[src/rtl/qv_nibble_mem_responder_if.sv]
// Nibble-serial core load/store bus plus the parallel 32-bit backing-memory port.
// master = core and memory side, slave = the responder.
interface qv_nibble_mem_responder_if #(
  parameter int ADDR_W = 28
);
  logic [2:0]        counter;
  logic              address_ready;
  logic [ADDR_W-1:0] addr_in;
  logic              is_store;
  logic [2:0]        mem_op;
  logic [3:0]        store_nibble;
  logic [3:0]        load_nibble;
  logic              load_data_ready;
  logic              busy;
  logic              misaligned;
  logic [ADDR_W-1:0] mem_addr;
  logic              mem_read;
  logic              mem_write;
  logic [31:0]       mem_wdata;
  logic [3:0]        mem_wmask;
  logic [31:0]       mem_rdata;
  logic              mem_ready;

  modport master (
    output counter, address_ready, addr_in, is_store, mem_op, store_nibble,
           mem_rdata, mem_ready,
    input  load_nibble, load_data_ready, busy, misaligned, mem_addr,
           mem_read, mem_write, mem_wdata, mem_wmask
  );

  modport slave (
    input  counter, address_ready, addr_in, is_store, mem_op, store_nibble,
           mem_rdata, mem_ready,
    output load_nibble, load_data_ready, busy, misaligned, mem_addr,
           mem_read, mem_write, mem_wdata, mem_wmask
  );
endinterface

[src/rtl/qv_nibble_mem_responder.sv]
// Memory-side responder for the tiny45 nibble-serial load/store port: deserialises
// store data, runs one 32-bit memory access, and streams load data back per nibble.
module qv_nibble_mem_responder #(
  parameter int ADDR_W = 28
) (
  input  logic                        clk,
  input  logic                        rstn,
  qv_nibble_mem_responder_if.slave    bus
);

  typedef enum logic [2:0] {
    IDLE    = 3'd0,
    COLLECT = 3'd1,
    WRITE   = 3'd2,
    READ    = 3'd3,
    ALIGN   = 3'd4,
    STREAM  = 3'd5
  } state_t;

  state_t            state_r, state_s;
  logic [ADDR_W-1:0] addr_r, addr_s;
  logic [2:0]        op_r, op_s;
  logic [31:0]       sreg_r, sreg_s;
  logic [31:0]       lreg_r, lreg_s;
  logic              started_r, started_s;
  logic [2:0]        counter_nx_s;

  logic [3:0]        load_nibble_r, load_nibble_s;
  logic              load_data_ready_r, load_data_ready_s;
  logic              busy_r, busy_s;
  logic              misaligned_r, misaligned_s;
  logic              mem_read_r, mem_read_s;
  logic              mem_write_r, mem_write_s;
  logic [31:0]       mem_wdata_r, mem_wdata_s;
  logic [3:0]        mem_wmask_r, mem_wmask_s;

  // Reserved funct3 encodings are rejected exactly like misaligned accesses.
  function automatic logic op_rejected(input logic [2:0] op, input logic [1:0] off);
    logic bad;
    case (op)
      3'b000, 3'b100: bad = 1'b0;
      3'b001, 3'b101: bad = off[0];
      3'b010:         bad = (off != 2'b00);
      default:        bad = 1'b1;
    endcase
    return bad;
  endfunction

  function automatic logic [31:0] load_extend(input logic [31:0] rdata, input logic [2:0] op,
                                              input logic [1:0] off);
    logic [31:0] sh;
    logic [31:0] res;
    sh = rdata >> {off, 3'b000};
    case (op)
      3'b000:  res = {{24{sh[7]}}, sh[7:0]};
      3'b100:  res = {24'h000000, sh[7:0]};
      3'b001:  res = {{16{sh[15]}}, sh[15:0]};
      3'b101:  res = {16'h0000, sh[15:0]};
      3'b010:  res = rdata;
      default: res = 32'h00000000;
    endcase
    return res;
  endfunction

  function automatic logic [31:0] store_wdata(input logic [31:0] sreg, input logic [1:0] size);
    logic [31:0] res;
    case (size)
      2'b00:   res = {4{sreg[7:0]}};
      2'b01:   res = {2{sreg[15:0]}};
      2'b10:   res = sreg;
      default: res = 32'h00000000;
    endcase
    return res;
  endfunction

  function automatic logic [3:0] store_wmask(input logic [1:0] size, input logic [1:0] off);
    logic [3:0] res;
    case (size)
      2'b00:   res = 4'b0001 << off;
      2'b01:   res = 4'b0011 << off;
      2'b10:   res = 4'b1111;
      default: res = 4'b0000;
    endcase
    return res;
  endfunction

  // Next-state, datapath and next-output decode.
  always_comb begin
    state_s      = state_r;
    addr_s       = addr_r;
    op_s         = op_r;
    sreg_s       = sreg_r;
    lreg_s       = lreg_r;
    started_s    = started_r;
    misaligned_s = 1'b0;
    counter_nx_s = bus.counter + 3'd1;

    case (state_r)
      IDLE: begin
        if (bus.address_ready) begin
          addr_s = bus.addr_in;
          op_s   = bus.mem_op;
          sreg_s = 32'h00000000;
          if (op_rejected(bus.mem_op, bus.addr_in[1:0])) begin
            misaligned_s = 1'b1;
          end else if (bus.is_store) begin
            state_s = COLLECT;
          end else begin
            state_s = READ;
          end
        end else begin
          state_s = IDLE;
        end
      end
      COLLECT: begin
        if ((bus.counter == 3'd0) || started_r) begin
          sreg_s[{bus.counter, 2'b00} +: 4] = bus.store_nibble;
          if (bus.counter == 3'd7) begin
            started_s = 1'b0;
            state_s   = WRITE;
          end else begin
            started_s = 1'b1;
          end
        end else begin
          started_s = 1'b0;
        end
      end
      WRITE: begin
        if (bus.mem_ready) begin
          state_s = IDLE;
        end else begin
          state_s = WRITE;
        end
      end
      READ: begin
        if (bus.mem_ready) begin
          lreg_s  = load_extend(bus.mem_rdata, op_r, addr_r[1:0]);
          state_s = (bus.counter == 3'd7) ? STREAM : ALIGN;
        end else begin
          state_s = READ;
        end
      end
      ALIGN: begin
        if (bus.counter == 3'd7) begin
          state_s = STREAM;
        end else begin
          state_s = ALIGN;
        end
      end
      STREAM: begin
        if (bus.counter == 3'd7) begin
          state_s = IDLE;
        end else begin
          state_s = STREAM;
        end
      end
      default: state_s = IDLE;
    endcase

    // Outputs are registered, so the nibble is picked for the counter value of the next cycle.
    busy_s            = (state_s != IDLE);
    mem_read_s        = (state_s == READ);
    mem_write_s       = (state_s == WRITE);
    mem_wdata_s       = (state_s == WRITE) ? store_wdata(sreg_s, op_r[1:0]) : 32'h00000000;
    mem_wmask_s       = (state_s == WRITE) ? store_wmask(op_r[1:0], addr_r[1:0]) : 4'b0000;
    load_data_ready_s = (state_s == STREAM);
    load_nibble_s     = (state_s == STREAM) ? lreg_s[{counter_nx_s, 2'b00} +: 4] : 4'h0;
  end

  // State register.
  always_ff @(posedge clk) begin
    if (!rstn) begin
      state_r <= IDLE;
    end else begin
      state_r <= state_s;
    end
  end

  // Datapath and output registers.
  always_ff @(posedge clk) begin
    if (!rstn) begin
      addr_r            <= '0;
      op_r              <= 3'b000;
      sreg_r            <= 32'h00000000;
      lreg_r            <= 32'h00000000;
      started_r         <= 1'b0;
      load_nibble_r     <= 4'h0;
      load_data_ready_r <= 1'b0;
      busy_r            <= 1'b0;
      misaligned_r      <= 1'b0;
      mem_read_r        <= 1'b0;
      mem_write_r       <= 1'b0;
      mem_wdata_r       <= 32'h00000000;
      mem_wmask_r       <= 4'b0000;
    end else begin
      addr_r            <= addr_s;
      op_r              <= op_s;
      sreg_r            <= sreg_s;
      lreg_r            <= lreg_s;
      started_r         <= started_s;
      load_nibble_r     <= load_nibble_s;
      load_data_ready_r <= load_data_ready_s;
      busy_r            <= busy_s;
      misaligned_r      <= misaligned_s;
      mem_read_r        <= mem_read_s;
      mem_write_r       <= mem_write_s;
      mem_wdata_r       <= mem_wdata_s;
      mem_wmask_r       <= mem_wmask_s;
    end
  end

  assign bus.load_nibble     = load_nibble_r;
  assign bus.load_data_ready = load_data_ready_r;
  assign bus.busy            = busy_r;
  assign bus.misaligned      = misaligned_r;
  assign bus.mem_addr        = {addr_r[ADDR_W-1:2], 2'b00};
  assign bus.mem_read        = mem_read_r;
  assign bus.mem_write       = mem_write_r;
  assign bus.mem_wdata       = mem_wdata_r;
  assign bus.mem_wmask       = mem_wmask_r;

endmodule

[src/flat_wrapper.sv]
// flat-port wrapper written by rule: the top's interface ports become plain ports
module qv_nibble_mem_responder_flat 
#(
  parameter int ADDR_W = 28
)
  (clk, rstn, bus_counter, bus_address_ready, bus_addr_in, bus_is_store, bus_mem_op, bus_store_nibble, bus_mem_rdata, bus_mem_ready, bus_load_nibble, bus_load_data_ready, bus_busy, bus_misaligned, bus_mem_addr, bus_mem_read, bus_mem_write, bus_mem_wdata, bus_mem_wmask);
  qv_nibble_mem_responder_if #(.ADDR_W(ADDR_W)) bus_i ();
  input  logic clk;
  input  logic rstn;
  input wire logic [$bits(bus_i.counter)-1:0] bus_counter;
  input wire logic [$bits(bus_i.address_ready)-1:0] bus_address_ready;
  input wire logic [$bits(bus_i.addr_in)-1:0] bus_addr_in;
  input wire logic [$bits(bus_i.is_store)-1:0] bus_is_store;
  input wire logic [$bits(bus_i.mem_op)-1:0] bus_mem_op;
  input wire logic [$bits(bus_i.store_nibble)-1:0] bus_store_nibble;
  input wire logic [$bits(bus_i.mem_rdata)-1:0] bus_mem_rdata;
  input wire logic [$bits(bus_i.mem_ready)-1:0] bus_mem_ready;
  output wire logic [$bits(bus_i.load_nibble)-1:0] bus_load_nibble;
  output wire logic [$bits(bus_i.load_data_ready)-1:0] bus_load_data_ready;
  output wire logic [$bits(bus_i.busy)-1:0] bus_busy;
  output wire logic [$bits(bus_i.misaligned)-1:0] bus_misaligned;
  output wire logic [$bits(bus_i.mem_addr)-1:0] bus_mem_addr;
  output wire logic [$bits(bus_i.mem_read)-1:0] bus_mem_read;
  output wire logic [$bits(bus_i.mem_write)-1:0] bus_mem_write;
  output wire logic [$bits(bus_i.mem_wdata)-1:0] bus_mem_wdata;
  output wire logic [$bits(bus_i.mem_wmask)-1:0] bus_mem_wmask;
  assign bus_i.counter = bus_counter;
  assign bus_i.address_ready = bus_address_ready;
  assign bus_i.addr_in = bus_addr_in;
  assign bus_i.is_store = bus_is_store;
  assign bus_i.mem_op = bus_mem_op;
  assign bus_i.store_nibble = bus_store_nibble;
  assign bus_i.mem_rdata = bus_mem_rdata;
  assign bus_i.mem_ready = bus_mem_ready;
  assign bus_load_nibble = bus_i.load_nibble;
  assign bus_load_data_ready = bus_i.load_data_ready;
  assign bus_busy = bus_i.busy;
  assign bus_misaligned = bus_i.misaligned;
  assign bus_mem_addr = bus_i.mem_addr;
  assign bus_mem_read = bus_i.mem_read;
  assign bus_mem_write = bus_i.mem_write;
  assign bus_mem_wdata = bus_i.mem_wdata;
  assign bus_mem_wmask = bus_i.mem_wmask;
  qv_nibble_mem_responder #(.ADDR_W(ADDR_W)) u_core (.clk(clk), .rstn(rstn), .bus(bus_i));
endmodule
[config.mk]
export PLATFORM = ihp-sg13g2
export DESIGN_NAME = qv_nibble_mem_responder_flat
export DESIGN_NICKNAME = d
export VERILOG_FILES = /design/src/rtl/qv_nibble_mem_responder_if.sv /design/src/rtl/qv_nibble_mem_responder.sv /design/src/flat_wrapper.sv
export SDC_FILE = /design/constraint.sdc
export NUM_CORES = 1
export LEC_CHECK = 0
export ABC_CLOCK_PERIOD_IN_PS = 1900
export BUFFER_PORTS_ARGS = -buffer_cell sg13g2_buf_2
export CAP_MARGIN = 10
export CORE_MARGIN = 20
export CORE_UTILIZATION = 45
export DETAILED_ROUTE_END_ITERATION = 6
export HOLD_SLACK_MARGIN = 0.03
export PLACE_DENSITY = 0.78
export SKIP_CTS_REPAIR_TIMING = 1
export SLEW_MARGIN = 10
export SYNTH_ARGS = -nofsm -noshare
export SYNTH_HDL_FRONTEND = slang
export SYNTH_SLANG_ARGS = --single-unit
[constraint.sdc]
create_clock -name clk -period 1.9 [get_ports clk]
set_clock_uncertainty 0.2 [all_clocks]
set_input_delay 0.285 -clock clk [delete_from_list [all_inputs] [get_ports clk]]
set_output_delay 0.285 -clock clk [all_outputs]
set_load 0.02 [all_outputs]
# --- Yosys cells after proc, flatten, opt, wreduce, memory -nomap -nowiden ---
# Cells that the tools add are included.
word_totals:
  elab_cells: 80
  regBits: 144
  mem_bits_ro: 0
  mem_count: 0
  input_bits: 75
  ramBits: 0
  latchBits: 0
classes:
  n_eq_ne: 19
  shift: 6
  n_mux: 25
  mul: 0
  n_reduce_logical: 14
  bitwise: 0
  magnitude_cmp: 0
  add_sub_neg: 2
  div_mod_pow: 0
ops:
  columns: ["op", "count"]
  rows:
  - ["32-bit one-hot mux with 5 select lines", 1]
  - ["32-bit two-way mux", 4]
  - ["32-bit one-hot mux with 3 select lines", 1]
  - ["32-bit one-hot mux with 2 select lines", 1]
  - ["32-bit bitwise mux", 1]
  - ["4-bit by 7-bit variable shift with 32-bit output (first input constant)", 1]
  - ["32-bit by 6-bit indexed part select with 4-bit output", 1]
  - ["4-bit by 7-bit indexed part select with 32-bit output", 1]
  - ["32-bit by 5-bit >> shifter with 16-bit output", 1]
  - ["3-bit == test (second input constant)", 8]
  - ["3-bit by 2-bit == test with 1-bit output (second input constant)", 6]
  - ["3-bit two-way mux", 6]
  - ["3-bit one-hot mux with 6 select lines", 1]
  - ["3-bit zero test", 4]
  - ["4-bit one-hot mux with 3 select lines", 1]
  - ["3-bit by 1-bit == test with 1-bit output (second input constant)", 3]
  - ["5-bit negation with 7-bit output", 1]
  - ["1-bit two-way mux", 6]
  - ["2-bit AND reduction", 3]
  - ["2-bit two-way mux", 2]
  - ["2-bit OR reduction", 2]
  - ["1-bit by 2-bit left shift with 4-bit output (first input constant)", 1]
  - ["2-bit by 2-bit left shift with 4-bit output (first input constant)", 1]
  - ["3-bit by 1-bit adder with 3-bit output (second input constant)", 1]
  - ["8 further kinds", 8]

# --- Longest topological paths before layout ---
# Gate-level depths: netlist of the first run.
logic_depth:
  depth_word: 10
  depth_mapped: 10
  ltp_nobuf: 7

# --- Least setup slack after synthesis of the first run ---
# No wires, ideal clock.
synth_timing:
  path_kind: "input-to-reg"
  start: "in bus_counter[1]"
  end: "reg u_core.mem_wmask_r[3], in the netlist u_core.bus.mem_wmask[3]"
  arrival_time_ns: 1.403
  t_required_ns: 1.579
  cell_stages: 10
  path_slack_ns: 0.176
  cell_sequence: "buf_4 and3_1 buf_4 mux2_1 a221oi_1 nand3_1 buf_4 a21o_1 buf_8 a21oi_2"
synth_between:
  elab_chain_cells: 6
  word_cells_on_any_way: 11
synth_lines:
  columns: ["element", "line_no", "source"]
  rows:
  - ["start: declaration", "flat_wrapper.sv:10", "input wire logic [$bits(bus_i.counter)-1:0] bus_counter;"]
  - ["3-bit == test / 3-bit zero test (equally long branches)", null, null]
  - ["1-bit two-way mux (tied with other cells)", "qv_nibble_mem_responder.sv:138, qv_nibble_mem_responder.sv:144", null]
  - ["3-bit two-way mux, on equally long branches", "qv_nibble_mem_responder.sv:136, qv_nibble_mem_responder.sv:116", null]
  - ["3-bit one-hot mux with 6 select lines (*)", "qv_nibble_mem_responder.sv:98", "case (state_r)"]
  - ["3-bit by 2-bit == test with 1-bit output (*)", "qv_nibble_mem_responder.sv:165", "mem_wmask_s = (state_s == WRITE) ? store_wmask(op_r[1:0], addr_r[1:0]) : 4'b0000;"]
  - ["2-bit AND reduction (no line) (*)", null, null]
  - ["end signal: assignment", "qv_nibble_mem_responder.sv:208", "mem_wmask_r <= mem_wmask_s;"]
  - ["end: declaration", "qv_nibble_mem_responder.sv:35", "logic [3:0] mem_wmask_r, mem_wmask_s;"]
# Every way passes the cells marked *; elsewhere a longest branch is shown, timed or not.
# A chain may end at the register's enable or synchronous reset.

# --- Worst setup path in the final report of the first run ---
layout_timing:
  start: "reg u_core.state_r[2]"
  end: "reg u_core.mem_wdata_r[25], in the netlist u_core.bus.mem_wdata[25]"
layout_between:
  elab_chain_cells: 5
  word_cells_on_any_way: 15
layout_lines:
  columns: ["element", "line_no", "source"]
  rows:
  - ["start: declaration", "qv_nibble_mem_responder.sv:20", "state_t state_r, state_s;"]
  - ["start signal: assignment", "qv_nibble_mem_responder.sv:175", "state_r <= state_s;"]
  - ["3-bit two-way mux, on equally long branches", "qv_nibble_mem_responder.sv:118, qv_nibble_mem_responder.sv:104", null]
  - ["3-bit two-way mux, on equally long branches", "qv_nibble_mem_responder.sv:116, qv_nibble_mem_responder.sv:100", null]
  - ["3-bit one-hot mux with 6 select lines", "qv_nibble_mem_responder.sv:98", null]
  - ["3-bit by 2-bit == test with 1-bit output", "qv_nibble_mem_responder.sv:164", "mem_wdata_s = (state_s == WRITE) ? store_wdata(sreg_s, op_r[1:0]) : 32'h00000000;"]
  - ["2-bit AND reduction (no line)", null, null]
  - ["end signal: assignment", "qv_nibble_mem_responder.sv:207", "mem_wdata_r <= mem_wdata_s;"]
  - ["end: declaration", "qv_nibble_mem_responder.sv:34", "logic [31:0] mem_wdata_r, mem_wdata_s;"]
# Parallel ways exist; a longest one is shown, timed or not.

==> out/qor.csv, run 1 <==
stage,metric,value,unit
detailed_routing,Via density,5.73,
critical_path,Startpoint Class,flop,
layout,Area Overhead vs Synth,34.2,%
critical_path,Worst Setup End Kind,flop,
critical_path,crit-path leading delay family,simple AND/OR/NAND/NOR gates,
critical_path,CP required,1.94,ns
pwr,Sequential Power Share,49.4,%
die,# Taps,0,
yosys,synth unique cells,33,
detailed_routing,Post-route DRC,0,
clock_tree,"Reg clk slew, reported paths",0.03,ns
detailed_routing,drt pass-1 iters,4,
global_route,initial antenna violation count,0,
detailed_routing,routed len/inst,26.4,um
sta,slew margin rel.,85.5,%
sta,crit share post-route,94.5,%
hold_path,worst min path class,in2reg,
layout,final instance area,19200,um2
die,starting density of the core,46.3,%
flow_run,MaxCap Viol Count,0,
detailed_routing,Routed Metal3 length,14800,um
layout,share of post-route cells with drive strength above 1,17.1,%
sta,Peak Freq,557,MHz
yosys,syn avg cell area,15.7,um2
yosys,Gate Count Post-Synth,912,
placed_design,pre-CTS setup slack,0.0179,ns
placed_design,hpwl dp,27500,um
yosys,Yosys reg bits,144,
die,DIE AREA,47700,um2
placed_design,DP Area,16700,um2
sta,min setup slack post-route,0.105,ns
detailed_routing,initial DRC count,430,
sta,Final Max Slew Viols,0,
die,Ports,148,
clock_tree,Num CTS Buffers,49,
pwr,power per standard cell area,445,nW/um2
clock_tree,clock buffer depth,3,
yosys,sequential fraction of the synthesis area,49.3,%
layout,Ant. Diodes,0,
detailed_routing,Vias,7696,
outcome,violations in the final reports,max-fanout violations,
critical_path,WP buf/inv,2,
pwr,Lkg Pwr,865,nW
critical_path,crit-path cells,nand2b_1 -> buf_1 -> nor4_2 -> buf_8 -> mux2_1 -> nor2_1 -> o21ai_1 -> a21oi_1,
yosys,YS warnings,1,
detailed_routing,Metal4 wire length,1970,um
layout,Non-Filler Instances,1344,
clock_tree,worst skew pair latency,0.37,ns
critical_path,CP max stage cell,nand2b_1,
yosys,mapped cell area,14300,um2
clock_tree,Root Driver,buf_8,
sta,Tmin final,1.80,ns
clock_tree,clock sink total,144,
clock_tree,number of H-tree levels,5,
global_route,number of global-route vias before repair,7474,
sta,Final Hold Vio Count,0,
pwr,Clk pwr share,42.1,%
layout,"commonest non-fill, non-tap cell in the layout",buf_2,
layout,nets,1405,
global_route,gr usage total,9.49,%
sta,Least-Margin Pin Slew,0.363,ns
pwr,Sw Ratio,18.1,%
pwr,sw power,1.55,mW
global_route,GRT overflow,0,
detailed_routing,"wirelength, routed",35400,um
detailed_routing,wire length on Metal2,18700,um
global_route,largest net degree at the start of global routing,17,
die,Cell Rows,46,
critical_path,CP peak stage delay,0.27,ns
placed_design,Post-Place Cells,1222,
global_route,global-route wire length before repair,51800,um
pwr,combinational power share,8.5,%
die,Die Span X,218,um
sta,final setup violation count,0,
layout,most frequent cells in the layout,"buf_2 (156), dfrbpq_1 (144), tiehi (144)",
pwr,P_int,7.00,mW
sta,pins over their fanout limit,1,
critical_path,Crit Path Category,reg2reg,
placed_design,port buffer count,145,
critical_path,crit-path max FO,8,
outcome,status,"finished, violations left",
detailed_routing,post-route antenna net violation count,0,
pwr,VDD IR-drop max,9.73,mV
clock_tree,CTS tree,built,
die,Die Y,218,um
critical_path,crit path DAT,1.83,ns
sta,Setup TNS,0,ns
pwr,Design Power,8.55,mW
die,core area,31000,um2
placed_design,gpl congestion,0.555,
metrics by stage:
step,hold slack [ns],util (%)
4_1_cts,-0.145,59.0
3_5_place_dp,0.0891,53.9
6_report,0.0324,62.1
2_1_floorplan,0.0742,-
5_1_grt,0.0365,62.1
3_3_place_gp,0.0862,53.9
power groups by stage:
stage,Clock [mW],Sequential (mW),Combinational (mW)
6_report,3.60,4.23,0.725
5_1_grt,3.80,4.23,0.791
4_1_cts,3.63,4.22,0.634
3_5_place_dp,0,4.26,0.632
3_3_place_gp,0,4.26,0.624
2_1_floorplan,0,4.25,0.415
cell families (layout without fill, tap and decap cells):
kind of cell / after synthesis / in the layout / synth area share, %
buf+inv: 137 / 425 / 8.02
mux: 33 / 33 / 4.32
flops: 144 / 144 / 49.3
compound gates: 242 / 242 / 17.0
other cells: 2 / 146 / 0.101
simple gates: 354 / 354 / 21.3
layer usage:
layer	global-route usage (%)	vias to the layer above	part of all wire (%)
Metal1	-	3915	-
Metal5	0	-	0.054
Metal2	24.3	3479	53
Metal4	0.166	2	5.5
Metal3	14.6	300	42
worst reg2reg max path: stages, from the launching register on:
cell      delay (ns)
dfrbpq_1        0.22
nand2b_1        0.27
buf_1           0.15
nor4_2          0.18
buf_8           0.12
mux2_1          0.18
nor2_1          0.14
o21ai_1         0.10
a21oi_1         0.09
sequential cells by signal, indices dropped and copies added (netlist names):
name / cells
u_core.bus.mem_wmask: 4
u_core.bus.load_data_ready: 1
u_core.addr_r: 28
u_core.bus.mem_read: 1
u_core.state_r: 3
u_core.sreg_r: 32
u_core.bus.load_nibble: 4
u_core.op_r: 3
u_core.bus.mem_write: 1
u_core.started_r: 1
u_core.bus.mem_wdata: 32
u_core.bus.misaligned: 1
u_core.lreg_r: 32
u_core.bus.busy: 1
worst paths after layout:
check	depth (start not counted)	start	to	slack, ns
min reg2reg	2	u_core.addr_r[17]	u_core.addr_r[17]	0.10
max	8	u_core.state_r[2]	u_core.bus.mem_wdata[25]	0.10
max reg2reg	8	u_core.state_r[2]	u_core.bus.mem_wdata[25]	0.10
min	3	bus_mem_rdata[12]	u_core.lreg_r[12]	0.03
final cells by class:
cell class                      instances  area, um2
Inverter                               31        169
Timing Repair Buffer                  329       3240
Clock buffer                           49       1500
Fill cell                            1579      11700
Tie cell                              146       1060
Multi-Input combinational cell        629       6110
Sequential cell                       144       7050
Clock inverter                         16       87.1
cell usage after synthesis (all sizes together):
cell | instances | area (um2)
nand2b | 21 | 191
o21ai | 76 | 689
and3 | 7 | 88.9
a21oi | 113 | 1040
tiehi | 1 | 7.26
or2 | 8 | 72.6
a221oi | 28 | 406
or3 | 4 | 50.8
nor4 | 9 | 142
mux4 | 1 | 38.1
nand2 | 117 | 849
dfrbpq | 144 | 7050
a22oi | 14 | 152
buf | 106 | 980
a21o | 11 | 140
nor2 | 69 | 523
nand4 | 6 | 65.3
mux2 | 32 | 581
nand3 | 22 | 200
tielo | 1 | 7.26
nand3b | 7 | 88.9
inv | 31 | 169
nor3 | 23 | 216
nor2b | 18 | 181
and2 | 43 | 390
No activity file was read; power rests on OpenSTA's default activity.
==> run 2, diff against run 1 <==
Settings changed: ABC_CLOCK_PERIOD_IN_PS 1900 to 2200.
Clock period 1.9 ns to 2.2 ns, I/O delays scaled along.
==> out/qor.csv, run 2 (synthesis results as in run 1) <==
stage,metric,value,unit,change
sta,Least-Margin Pin Slew,0.409,ns,was 0.363 ns
die,Die Span X,218,um,unchanged
clock_tree,clock sink total,144,,unchanged
global_route,number of global-route vias before repair,7499,,was 7474
critical_path,CP peak stage delay,0.29,ns,was 0.27 ns
die,core area,31000,um2,unchanged
critical_path,CP Capture Point,u_core.bus.load_nibble[3],,was u_core.bus.mem_wdata[25]
layout,nets,1363,,was 1405
die,starting density of the core,46.3,%,unchanged
layout,Non-Filler Instances,1302,,was 1344
flow_run,MaxCap Viol Count,0,,unchanged
clock_tree,Root Driver,buf_8,,unchanged
layout,most frequent cells in the layout,"buf_2 (153), dfrbpq_1 (144), tiehi (144)",,"was buf_2 (156), dfrbpq_1 (144), tiehi (144)"
placed_design,hpwl dp,27300,um,was 27500 um
die,# Taps,0,,unchanged
critical_path,CP startpoint,u_core.addr_r[1],,was u_core.state_r[2]
detailed_routing,Vias,7660,,was 7696
outcome,status,"finished, violations left",,unchanged
sta,pins over their fanout limit,1,,unchanged
placed_design,Post-Place Cells,1194,,was 1222
sta,Tmin final,2.08,ns,was 1.80 ns
clock_tree,Num CTS Buffers,49,,unchanged
sta,Setup TNS,0,ns,unchanged
sta,Final Hold Vio Count,0,,unchanged
hold_path,worst min path class,in2reg,,unchanged
detailed_routing,post-route antenna net violation count,0,,unchanged
placed_design,gpl congestion,0.554,,was 0.555
sta,Final Max Slew Viols,0,,unchanged
critical_path,crit path DAT,2.11,ns,was 1.83 ns
detailed_routing,Via density,5.88,,was 5.73
critical_path,CP required,2.23,ns,was 1.94 ns
clock_tree,CTS tree,built,,unchanged
critical_path,crit-path max FO,8,,unchanged
detailed_routing,Metal4 wire length,2310,um,was 1970 um
critical_path,CP most frequent cell,buf_1,,
global_route,initial antenna violation count,0,,unchanged
critical_path,Worst R2R Start,u_core.addr_r[1],,was u_core.state_r[2]
layout,Area Overhead vs Synth,30.8,%,was 34.2%
detailed_routing,"wirelength, routed",35600,um,was 35400 um
layout,sequential cell area,7050,um2,unchanged
outcome,violations in the final reports,max-fanout violations,,unchanged
clock_tree,worst skew pair latency,0.36,ns,was 0.37 ns
sta,final setup violation count,0,,unchanged
die,Die Y,218,um,unchanged
placed_design,port buffer count,145,,unchanged
detailed_routing,initial DRC count,552,,was 430
critical_path,reg2reg path depth,8,,unchanged
detailed_routing,Post-route DRC,0,,unchanged
pwr,sw power,1.35,mW,was 1.55 mW
global_route,global-route wire length before repair,52600,um,was 51800 um
clock_tree,"Reg clk slew, reported paths",0.03,ns,about the same
detailed_routing,drt pass-1 iters,5,,was 4
pwr,VDD IR-drop max,7.24,mV,was 9.73 mV
pwr,Design Power,7.38,mW,was 8.55 mW
layout,share of post-route cells with drive strength above 1,17.0,%,was 17.1%
layout,final-layout fill cell count,1657,,was 1579
pwr,P_int,6.03,mW,was 7.00 mW
sta,crit share post-route,94.6,%,was 94.5%
critical_path,Worst R2R End,u_core.bus.load_nibble[3],,was u_core.bus.mem_wdata[25]
critical_path,Startpoint Class,flop,,unchanged
layout,Multi-input gate area,6110,um2,unchanged
detailed_routing,routed len/inst,27.3,um,was 26.4 um
layout,Ant. Diodes,0,,unchanged
pwr,Lkg Pwr,874,nW,was 865 nW
critical_path,CP max stage cell,a22oi_1,,was nand2b_1
critical_path,crit-path cells,buf_1 -> buf_1 -> nor2_1 -> a22oi_1 -> nand2b_1 -> nand3_1 -> a221oi_1 -> nor4_1,,was nand2b_1 -> buf_1 -> nor4_2 -> buf_8 -> mux2_1 -> nor2_1 -> o21ai_1 -> a21oi_1
pwr,combinational power share,8.2,%,was 8.5%
die,Cell Rows,46,,unchanged
die,DIE AREA,47700,um2,unchanged
critical_path,Worst Setup End Kind,flop,,unchanged
pwr,Sw Ratio,18.3,%,was 18.1%
detailed_routing,wire length on Metal2,17900,um,was 18700 um
detailed_routing,Routed Metal3 length,15300,um,was 14800 um
critical_path,R2R Setup Slk,0.12,ns,was 0.10 ns
global_route,GRT overflow,0,,unchanged
pwr,Clk pwr share,42.4,%,was 42.1%
sta,RSZ-0062 raised after global routing,false,,
global_route,largest net degree at the start of global routing,17,,unchanged
global_route,gr usage total,9.64,%,was 9.49%
pwr,Sequential Power Share,49.4,%,about the same
critical_path,Crit Path Category,reg2reg,,unchanged
sta,Peak Freq,481,MHz,was 557 MHz
layout,"commonest non-fill, non-tap cell in the layout",buf_2,,unchanged
clock_tree,number of H-tree levels,5,,unchanged
sta,slew margin rel.,83.7,%,was 85.5%
sta,hold slack final,0.0324,ns,about the same
clock_tree,clock buffer depth,3,,unchanged
pwr,power per standard cell area,394,nW/um2,was 445 nW/um2
die,Ports,148,,unchanged
==> run 2: changes by cell type in the layout (fill, tap and decap cells not counted), sizes merged <==
cell         before  now
buf             323  293
dlygate4sd3      55   43
==> run 2: power by group through the flow <==
stage                     sequential [mW]  clock (mW)  combinational (mW)
after detailed placement             3.68           0               0.539
after floorplan                      3.67           0               0.358
after global placement               3.67           0               0.533
after global routing                 3.65        3.29               0.660
after CTS                            3.65        3.15               0.542
final                                3.65        3.12               0.605
==> run 2: metal layers <==
layer	GRT usage [%]	vias to the layer above	part of all wire [%]
Metal5	0	-	0.21
Metal4	0.572	17	6.5
Metal3	15.1	343	43
Metal2	23.9	3464	50
Metal1	-	3836	-
==> run 2: cell type report <==
cell class / instances / area share [%]
sequential: 144 / 37.7
clock inverter: 16 / 0.465
inverter: 31 / 0.901
timing repair buffer: 287 / 14.7
clock buffer: 49 / 8.03
multi-input combinational: 629 / 32.6
tie: 146 / 5.66
==> run 2: through the flow <==
| step | cell area [um2] | worst slack, ns | util, % |
|---|---|---|---|
| 4_1_cts | 18000 | 0.244 | 58.2 |
| 6_report | 18700 | 0.119 | 60.5 |
| 5_1_grt | 18700 | 0.127 | 60.5 |
| 3_3_place_gp | 16400 | 0.231 | 53.1 |
| 2_1_floorplan | 15400 | 0.431 | - |
| 3_5_place_dp | 16400 | 0.189 | 53.1 |
==> run 2: worst max-delay path: cells and delay by family, from the launching register on <==
family	cells	cell delay, ns
AND/OR/NAND/NOR	4	0.57
AO/OA/AOI/OAI	2	0.56
buffers and inverters	2	0.36
flip-flops	1	0.26
==> run 2: worst min path at each step <==
stage,slack (ns),end,cells past startpoint,from
after floorplan,0.07,u_core.lreg_r[9],2,u_core.lreg_r[9]
after global placement,0.08,u_core.addr_r[11],2,u_core.addr_r[11]
after detailed placement,0.09,u_core.addr_r[19],2,u_core.addr_r[19]
after CTS,-0.10,u_core.addr_r[7],3,bus_addr_in[7]
after global routing,0.03,u_core.lreg_r[29],3,bus_mem_rdata[29]
final,0.03,u_core.lreg_r[29],3,bus_mem_rdata[29]
==> run 3, diff against run 2 <==
Settings changed: ABC_CLOCK_PERIOD_IN_PS 2200 to 2100.
Clock period 2.2 ns to 2.1 ns, I/O delays scaled along.
==> out/qor.csv, run 3 (synthesis results as in run 1) <==
stage,metric,value,unit,change
global_route,initial antenna violation count,0,,unchanged
global_route,number of global-route vias before repair,7562,,was 7499
pwr,P_int,6.32,mW,was 6.03 mW
detailed_routing,drt pass-1 iters,4,,was 5
pwr,power per standard cell area,411,nW/um2,was 394 nW/um2
critical_path,crit-path cells,nor2_1 -> nand2_1 -> buf_1 -> buf_1 -> nand2_1 -> a21oi_1 -> dlygate4sd3_1,,was buf_1 -> buf_1 -> nor2_1 -> a22oi_1 -> nand2b_1 -> nand3_1 -> a221oi_1 -> nor4_1
hold_path,worst min path class,in2reg,,unchanged
die,DIE AREA,47700,um2,unchanged
detailed_routing,Metal4 wire length,2600,um,was 2310 um
layout,nets,1375,,was 1363
critical_path,CP max stage cell,dlygate4sd3_1,,was a22oi_1
placed_design,hpwl dp,27500,um,was 27300 um
pwr,VDD IR-drop max,10.8,mV,was 7.24 mV
clock_tree,clock buffer depth,3,,unchanged
critical_path,CP peak stage delay,0.38,ns,was 0.29 ns
sta,crit share post-route,96.0,%,was 94.6%
sta,RSZ-0062 raised after global routing,false,,unchanged
sta,Peak Freq,496,MHz,was 481 MHz
die,core area,31000,um2,unchanged
critical_path,crit-path max FO,8,,unchanged
sta,Least-Margin Pin Slew,0.377,ns,was 0.409 ns
clock_tree,number of H-tree levels,5,,unchanged
layout,final core utilization,60.9,%,was 60.5%
detailed_routing,Vias,7698,,was 7660
sta,slew margin rel.,85.0,%,was 83.7%
clock_tree,clock sink total,144,,unchanged
detailed_routing,routed len/inst,27.1,um,was 27.3 um
detailed_routing,initial DRC count,571,,was 552
clock_tree,CTS tree,built,,unchanged
sta,pins over their fanout limit,1,,unchanged
critical_path,Startpoint Class,flop,,unchanged
pwr,Clk pwr share,42.4,%,about the same
critical_path,Crit Path Category,reg2reg,,unchanged
layout,most frequent cells in the layout,"buf_2 (153), dfrbpq_1 (144), tiehi (144)",,unchanged
layout,"commonest non-fill, non-tap cell in the layout",buf_2,,unchanged
placed_design,gpl congestion,0.560,,was 0.554
placed_design,pre-CTS setup slack,0.182,ns,was 0.189 ns
detailed_routing,Post-route DRC,0,,unchanged
placed_design,Post-Place Cells,1203,,was 1194
detailed_routing,post-route antenna net violation count,0,,unchanged
global_route,gr usage total,9.61,%,was 9.64%
die,# Taps,0,,unchanged
sta,final setup violation count,0,,unchanged
critical_path,Worst Setup End Kind,flop,,unchanged
flow_run,MaxCap Viol Count,0,,unchanged
global_route,global-route wire length before repair,52500,um,was 52600 um
pwr,Sequential Power Share,49.4,%,about the same
global_route,largest net degree at the start of global routing,17,,unchanged
sta,min setup slack post-route,0.0831,ns,was 0.119 ns
detailed_routing,"wirelength, routed",35600,um,about the same
global_route,GRT overflow,0,,unchanged
pwr,Sw Ratio,18.3,%,about the same
die,Ports,148,,unchanged
detailed_routing,Routed Metal3 length,15100,um,was 15300 um
die,Die Span X,218,um,unchanged
sta,Tmin final,2.02,ns,was 2.08 ns
sta,Final Max Slew Viols,0,,unchanged
pwr,sw power,1.42,mW,was 1.35 mW
die,starting density of the core,46.3,%,unchanged
die,Die Y,218,um,unchanged
pwr,Lkg Pwr,869,nW,was 874 nW
critical_path,crit path DAT,2.08,ns,was 2.11 ns
clock_tree,worst skew pair latency,0.38,ns,was 0.36 ns
critical_path,R2R Setup Slk,0.08,ns,was 0.12 ns
outcome,violations in the final reports,max-fanout violations,,unchanged
detailed_routing,Via density,5.86,,was 5.88
pwr,Design Power,7.74,mW,was 7.38 mW
outcome,status,"finished, violations left",,unchanged
layout,share of post-route cells with drive strength above 1,16.8,%,was 17.0%
die,Cell Rows,46,,unchanged
layout,Non-Filler Instances,1314,,was 1302
layout,Ant. Diodes,0,,unchanged
clock_tree,"Reg clk slew, reported paths",0.03,ns,about the same
pwr,combinational power share,8.2,%,about the same
critical_path,CP required,2.16,ns,was 2.23 ns
sta,Setup TNS,0,ns,unchanged
sta,Final Hold Vio Count,0,,unchanged
detailed_routing,wire length on Metal2,17900,um,about the same
clock_tree,Num CTS Buffers,49,,unchanged
clock_tree,Root Driver,buf_8,,unchanged
placed_design,port buffer count,145,,unchanged
detailed_routing,top layer in use,Metal5,,unchanged
layout,Area Overhead vs Synth,31.6,%,was 30.8%
==> run 3: cell count changes in the layout (fill, tap and decap cells not counted) <==
| cell | previous run | this run |
|---|---|---|
| buf_1 | 91 | 100 |
| dlygate4sd3_1 | 43 | 46 |
==> run 3: critical path: cells and delay by family, from the launching register on <==
family                 cells  cell delay (ns)
buffers and inverters      3             0.73
and+or+nand+nor            3             0.67
DFF                        1             0.25
AOI/OAI and AO/OA          1             0.06
==> run 3: through the flow <==
step | area [um2] | hold slack [ns]
global placement | 16500 | 0.0866
detailed placement | 16500 | 0.0892
CTS | 18100 | -0.118
global route | 18800 | 0.0361
finish | 18800 | 0.00673
floorplan | 15400 | 0.0742
==> run 3: cell type report <==
class,count,area [um2]
fill,1663,12100
inverter,31,169
timing repair buffer,299,2860
clock inverter,16,87.1
sequential,144,7050
tie,146,1060
multi-input combinational,629,6110
clock buffer,49,1500
==> run 3: final timing paths <==
check | from | to | cells after the start
worst max-delay path | u_core.state_r[1] | u_core.op_r[0] | 7
worst min-delay path | bus_mem_rdata[29] | u_core.lreg_r[29] | 3
worst max register to register | u_core.state_r[1] | u_core.op_r[0] | 7
worst min register to register | u_core.addr_r[7] | u_core.addr_r[7] | 2
==> run 3: layer usage <==
metal   GRT usage (%)  vias up
Metal4          0.351        2
Metal2           24.3     3486
Metal3           14.9      358
Metal1              -     3852
Metal5              0        -
==> run 3: power groups by stage <==
stage	Clock (mW)	Combinational, mW	Sequential [mW]
2_1_floorplan	0	0.375	3.84
3_3_place_gp	0	0.560	3.85
3_5_place_dp	0	0.563	3.85
4_1_cts	3.31	0.566	3.82
5_1_grt	3.46	0.692	3.83
6_report	3.28	0.633	3.82
